==> src/rtl/instr_mem_ctrl.sv <==
// ---------------------------------------------------------------------------
// instr_mem_ctrl
//
// Instruction memory for the pipelined MIPS core with a built-in program
// loader. The debug unit streams program words in over a valid/ready
// handshake; a three-state controller (IDLE / LOAD / READY) tracks the load
// and only opens instruction fetch once a complete program is present. The
// IF stage then reads one word per cycle with a registered output, an
// out-of-range flag and optional per-word parity protection.
//
// Optional feature macro: IMEM_PARITY_EN
//   defined   -> each word carries an even-parity bit, checked on fetch
//   undefined -> no parity storage, parity_err is tied low
//
// Parameters:
//   DATA_W  instruction word width
//   DEPTH   number of words (power of two, 2..4096)
//   ADDR_W  log2(DEPTH)
//
// Ports:
//   clk          clock, rising edge
//   rst          asynchronous active-high reset
//   fetch_en     IF stage requests a word
//   fetch_addr   word address (PC>>2)
//   instr        fetched instruction (holds between fetches)
//   instr_valid  instr was updated this cycle
//   addr_err     the word on instr came from an address >= DEPTH
//   ld_start     pulse: begin a new program load
//   ld_valid     ld_data holds a program word
//   ld_data      program word
//   ld_last      marks the final word of the program
//   ld_ready     loader accepts a word this cycle
//   ld_done      one-cycle pulse when a load completes
//   ld_count     number of words written by the last load
//   ld_par_flip  inverts the stored parity bit of the accepted word
//   parity_err   parity mismatch on the word now on instr
//   ready        program loaded, fetch enabled
// ---------------------------------------------------------------------------
module instr_mem_ctrl #(
   parameter int DATA_W = 32,
   parameter int DEPTH  = 64,
   parameter int ADDR_W = 6
) (
   input  logic              clk,
   input  logic              rst,
   input  logic              fetch_en,
   input  logic [31:0]       fetch_addr,
   output logic [DATA_W-1:0] instr,
   output logic              instr_valid,
   output logic              addr_err,
   input  logic              ld_start,
   input  logic              ld_valid,
   input  logic [DATA_W-1:0] ld_data,
   input  logic              ld_last,
   output logic              ld_ready,
   output logic              ld_done,
   output logic [ADDR_W:0]   ld_count,
   input  logic              ld_par_flip,
   output logic              parity_err,
   output logic              ready
);

   typedef enum logic [1:0] {
      IDLE,
      LOAD,
      READY
   } state_t;

   state_t state;
   state_t state_next;

   logic [ADDR_W-1:0] ptr;
   logic [DATA_W-1:0] mem [DEPTH];
   logic [ADDR_W-1:0] fetch_idx;
   logic              accept;
   logic              last_word;
   logic              fetch_hit;
   logic              out_of_range;
   logic              par_mismatch;

   // Handshake and fetch qualifiers. A load word completes the program either
   // because the streamer marks it last or because it fills the final slot.
   // A fetch that coincides with a reload request is dropped, since the
   // controller is leaving READY on that same edge.
   assign accept       = ld_valid & ld_ready;
   assign last_word    = ld_last | (ptr == ADDR_W'(DEPTH - 1));
   assign fetch_hit    = (state == READY) & fetch_en & ~ld_start;
   assign fetch_idx    = fetch_addr[ADDR_W-1:0];
   assign out_of_range = (fetch_addr >= 32'(DEPTH));

   // Controller state register.
   always_ff @(posedge clk or posedge rst) begin
      if (rst) begin
         state <= IDLE;
      end else begin
         state <= state_next;
      end
   end

   // Next-state logic. ld_start is ignored while a load is in progress.
   always_comb begin
      state_next = state;
      case (state)
         IDLE:    if (ld_start) state_next = LOAD;
         LOAD:    if (accept && last_word) state_next = READY;
         READY:   if (ld_start) state_next = LOAD;
         default: state_next = IDLE;
      endcase
   end

   // Controller outputs are pure decodes of the state, so ld_ready rises the
   // cycle after ld_start and drops the cycle after the final accept.
   always_comb begin
      ld_ready = (state == LOAD);
      ready    = (state == READY);
   end

   // Loader bookkeeping: write pointer, word count and the completion pulse.
   // Starting a load (from IDLE or READY) rewinds both pointer and count.
   always_ff @(posedge clk or posedge rst) begin
      if (rst) begin
         ptr      <= '0;
         ld_count <= '0;
         ld_done  <= 1'b0;
      end else begin
         ld_done <= accept & last_word;
         if (state != LOAD && ld_start) begin
            ptr      <= '0;
            ld_count <= '0;
         end else if (accept) begin
            ptr      <= ptr + ADDR_W'(1);
            ld_count <= ld_count + (ADDR_W + 1)'(1);
         end
      end
   end

   // Program storage. Deliberately outside the reset domain: a reset during
   // a load must leave previously written words intact.
   always_ff @(posedge clk) begin
      if (accept) begin
         mem[ptr] <= ld_data;
      end
   end

`ifdef IMEM_PARITY_EN
   logic mem_par [DEPTH];

   // Even-parity bit stored alongside each word; ld_par_flip lets a test
   // deliberately plant a corrupted parity bit.
   always_ff @(posedge clk) begin
      if (accept) begin
         mem_par[ptr] <= (^ld_data) ^ ld_par_flip;
      end
   end

   assign par_mismatch = (^mem[fetch_idx]) ^ mem_par[fetch_idx];
`else
   logic unused_par_flip;

   assign unused_par_flip = ld_par_flip;
   assign par_mismatch    = 1'b0;
`endif

   // Registered fetch port. instr only changes on an honoured fetch; the
   // status flags are single-cycle and describe the word just delivered.
   // Out-of-range fetches return a NOP (all zeros) rather than an aliased word.
   always_ff @(posedge clk or posedge rst) begin
      if (rst) begin
         instr       <= '0;
         instr_valid <= 1'b0;
         addr_err    <= 1'b0;
         parity_err  <= 1'b0;
      end else begin
         instr_valid <= fetch_hit;
         addr_err    <= fetch_hit & out_of_range;
         parity_err  <= fetch_hit & ~out_of_range & par_mismatch;
         if (fetch_hit) begin
            instr <= out_of_range ? '0 : mem[fetch_idx];
         end
      end
   end

endmodule

==> config.mk <==
export PLATFORM = asap7
export DESIGN_NAME = instr_mem_ctrl
export DESIGN_NICKNAME = d
export VERILOG_FILES = /design/src/rtl/instr_mem_ctrl.sv
export SDC_FILE = /design/constraint.sdc
export NUM_CORES = 2
export LEC_CHECK = 0
export BUFFER_PORTS_ARGS = -buffer_cell BUFx2_ASAP7_75t_R
export CORE_ASPECT_RATIO = 1.4
export CORE_UTILIZATION = 68
export CORNER = BC
export CTS_CLUSTER_SIZE = 14
export DETAILED_ROUTE_END_ITERATION = 7
export PLACE_DENSITY_LB_ADDON = 0.08
export SKIP_CTS_REPAIR_TIMING = 1
export SLEW_MARGIN = 20
export SYNTH_ARGS = -nofsm -noshare
export SYNTH_HDL_FRONTEND = slang
export SYNTH_SLANG_ARGS = --single-unit
==> constraint.sdc <==
# times in ps, capacitances in fF
create_clock -name clk -period 510 [get_ports clk]
set_clock_uncertainty 20 [all_clocks]
set_input_delay 25.5 -clock clk [delete_from_list [all_inputs] [get_ports clk]]
set_output_delay 25.5 -clock clk [all_outputs]
set_load 3 [all_outputs]
==> results.sh <==
export IMPL_sequential_cell_area_fraction_in_the_yosys_report=0.4413
export IMPL_tns_ps=0
export IMPL_max_freq_mhz=2499
export IMPL_timing_critical_path_from_type="input pin"
export IMPL_final_min_period_over_clock_period=0.7847
export IMPL_grt_overflow=0
export IMPL_layout_min_cycle_time_ps=400.2
export IMPL_clkSinkCount=2098
export IMPL_n_antenna_cell=0
export IMPL_floorplan_rows=198
export IMPL_initial_core_util=0.6831
export IMPL_reg_area_um2=616.2
export IMPL_dieHeight_um=55.61
export IMPL_detailroute_wirelength_m3_mm=18.04
export IMPL_m4WireLength_mm=4.694
export IMPL_utilization=0.7157
export IMPL_clk_insertion_delay_late_ps=100
export IMPL_placement_cell_area_mm2=0.001369
export IMPL_post_synth_cell_area_avg_um2=0.1276
export IMPL_layout_cells_most_common="AO21x1_ASAP7_75t_R"
export IMPL_cts_buf_count=175
export IMPL_report_power_total_uw=15930
export IMPL_die_w_um=40.30
export IMPL_cp_required_ps=580
export IMPL_timing_worst_slew_pin_value_ps=282.0
export IMPL_hold_viol_final=3
export IMPL_maximum_number_of_pins_on_one_net_before_global_route_repair=96
export IMPL_worst_setup_hold_path_clk_slew_ps=10
export IMPL_numPortBuffers=113
export IMPL_design_core_area_mm2=0.002044
export IMPL_final_hold_worst_slack_ps=-10.92
export IMPL_detailroute_via_count=96149
export IMPL_drt_pre_antenna_iters=5
export IMPL_cts_root_to_sink_buffers=4
export IMPL_switching_share=0.2231
export IMPL_grt_setup_unrepaired="false"
export IMPL_power_frac_clock=0.438
export IMPL_share_seq_of_total_power=0.446
export IMPL_dieArea_mm2=0.002241
export IMPL_outcome="finished with violations"
export IMPL_drt_antenna_violating_nets=0
export IMPL_comb_power_share=0.116
export IMPL_number_of_nets_in_the_final_layout=10753
export IMPL_htreeDepth=4
export IMPL_min_path_type="input pin to register"
export IMPL_timing_slew_headroom=0.1187
export IMPL_multi_input_comb_area_um2=667.7
export IMPL_detail_route_vias_per_cell=8.580
export IMPL_failed_checks="hold timing"
export IMPL_ff2ff_setup_slack_ps=142
export IMPL_yosys_cell_types_count=38
export IMPL_gp_routability_congestion=0.5978
export IMPL_filler_cell_count=10131
export IMPL_first_global_vias=84062
export IMPL_timing_worst_setup_path_type="input pin to register"
export IMPL_number_of_flip_flops_and_latches_in_the_synthesized_netlist=2098
export IMPL_top_level_ports=116
export IMPL_route_detailed_drc=0
export IMPL_netlist_area_mm2=0.001396
export IMPL_wl_m2_mm=11.05
export IMPL_number_of_max_cap_violations=0
export IMPL_cts_root_buffer="BUFx16f_ASAP7_75t_R"
export IMPL_finalWirelength_mm=34.63
export IMPL_grt_pass1_wl_mm=49.29
export IMPL_final_cell_area_mm2=0.001463
export IMPL_mostFrequentLayoutCells="2,367 x AO21x1_ASAP7_75t_R, 2,048 x DFFHQNx1_ASAP7_75t_R, 2,021 x NOR2x1_ASAP7_75t_R"
export IMPL_cp_end_kind="register"
export IMPL_number_of_failing_setup_endpoints_in_the_final_timing_report=0
export IMPL_asyncSetResetFlopFracSynth=0.02383
export IMPL_syn_inst=10943
export IMPL_worst_ep_arrival_time_ps=470
export IMPL_final_max_slew_violation_count=0
export IMPL_yosysWarnings=1
export IMPL_drc_marker_count_from_the_first_detailed_route_iteration=2419
export IMPL_areaGrowthSynthToFinish_pct=4.773
export IMPL_critical_path_max_fanout=95
export IMPL_power_per_cell_area_mw_per_mm2=10890
export IMPL_hpwl_mm=21.05
export IMPL_power_net_switching_uw=3554
export IMPL_power_leakage_uw=0.9555
export IMPL_synthFlopType="DFFHQNx1_ASAP7_75t_R"
export IMPL_layout_drive_gt1_share=0.2071
export IMPL_tritoncts="built"
export IMPL_route_detailed_wl_per_inst_um=3.090
export IMPL_vdd_ir_drop_max_mv=11.46
export IMPL_internal_power_uw=12380
export IMPL_grt_total_usage=0.1762
Yosys cell counts (119+ instances only):
cell type,n,share of area
AO21x1_ASAP7_75t_R,2367,0.15
DFFHQNx1_ASAP7_75t_R,2048,0.43
NOR2x1_ASAP7_75t_R,2022,0.13
BUFx2_ASAP7_75t_R,888,0.046
OA211x2_ASAP7_75t_R,744,0.062
NAND2x1_ASAP7_75t_R,719,0.045
INVx1_ASAP7_75t_R,653,0.020
AND2x2_ASAP7_75t_R,327,0.020
OR4x1_ASAP7_75t_R,198,0.014
BUFx3_ASAP7_75t_R,172,0.011
OR2x2_ASAP7_75t_R,157,0.0098
AOI211x1_ASAP7_75t_R,134,0.017
OA21x2_ASAP7_75t_R,119,0.0087
layer usage:
| layer | up-vias | GRT usage | part of all wire |
|---|---|---|---|
| M7 | - | 0 | 0 |
| M6 | 0 | 0 | 0.00038 |
| M5 | 14 | 0.02936 | 0.024 |
| M4 | 584 | 0.03434 | 0.14 |
| M3 | 6858 | 0.3954 | 0.52 |
| M2 | 52975 | 0.3933 | 0.32 |
| M1 | 35718 | - | - |
registers in the layout (all words and copies together), names as in the netlist:
register / flops
instr_valid: 1
ptr: 6
addr_err: 1
ld_count: 7
mem: 2048
instr: 32
state: 2
ld_done: 1
cell type report:
cell class                 instances  area share
clock buffer                     205     0.05399
inverter                         657     0.01982
multi-input combinational       7096      0.4564
sequential                      2098      0.4212
tap                              496    0.009888
tie                               51    0.001525
timing repair buffer             603     0.03712
path summary, 6_finish.rpt:
check,start,endpoint,depth (start not counted)
worst max register to register,state[1]$_DFFE_PP0P_,mem[59][14]$_DFFE_PP_,8
worst min-delay path,ld_data[4],mem[63][4]$_DFFE_PP_,3
worst max-delay path,fetch_addr[0],instr[21]$_DFFE_PP0P_,10
min in group asynchronous,rst,ld_done$_DFF_PP0_,10
worst min register to register,mem[31][29]$_DFFE_PP_,mem[31][29]$_DFFE_PP_,2
max in group asynchronous,rst,instr[26]$_DFFE_PP0P_,11
through the flow:
step / instances / setup slack, ps
CTS: 11010 / 150.3
global placement: 10805 / 86.74
finish: 11206 / 109.8
global route: 11206 / 128.5
detailed placement: 10805 / 87.37
floorplan: 10992 / 241.3
logic make-up after synthesis:
group,Yosys count,share of synthesized area
compound gates,3550,0.2528
xor+xnor,2,0.0002297
buf+inv,1747,0.08055
flops,2098,0.4413
other cells,2,0.00006266
simple gates,3544,0.2250
critical path, stage by stage:
cell and delay (ps):
BUFx8_ASAP7_75t_R 31, INVx6_ASAP7_75t_R 59, BUFx6f_ASAP7_75t_R 44, OA211x2_ASAP7_75t_R 39
OA33x2_ASAP7_75t_R 32, AND2x2_ASAP7_75t_R 17, AO21x1_ASAP7_75t_R 24, AO32x1_ASAP7_75t_R 28
AO22x1_ASAP7_75t_R 19, BUFx2_ASAP7_75t_R 14
power by group through the flow:
stage	sequential (uW)	clock [uW]	combinational (uW)
after CTS	7110	6970	1780
after global routing	7120	7160	1910
after detailed placement	7300	0	1770
after global placement	7290	0	1750
after floorplan	7270	0	1590
final	7110	6980	1840
Note: power is estimated with default switching activity, not from simulation.
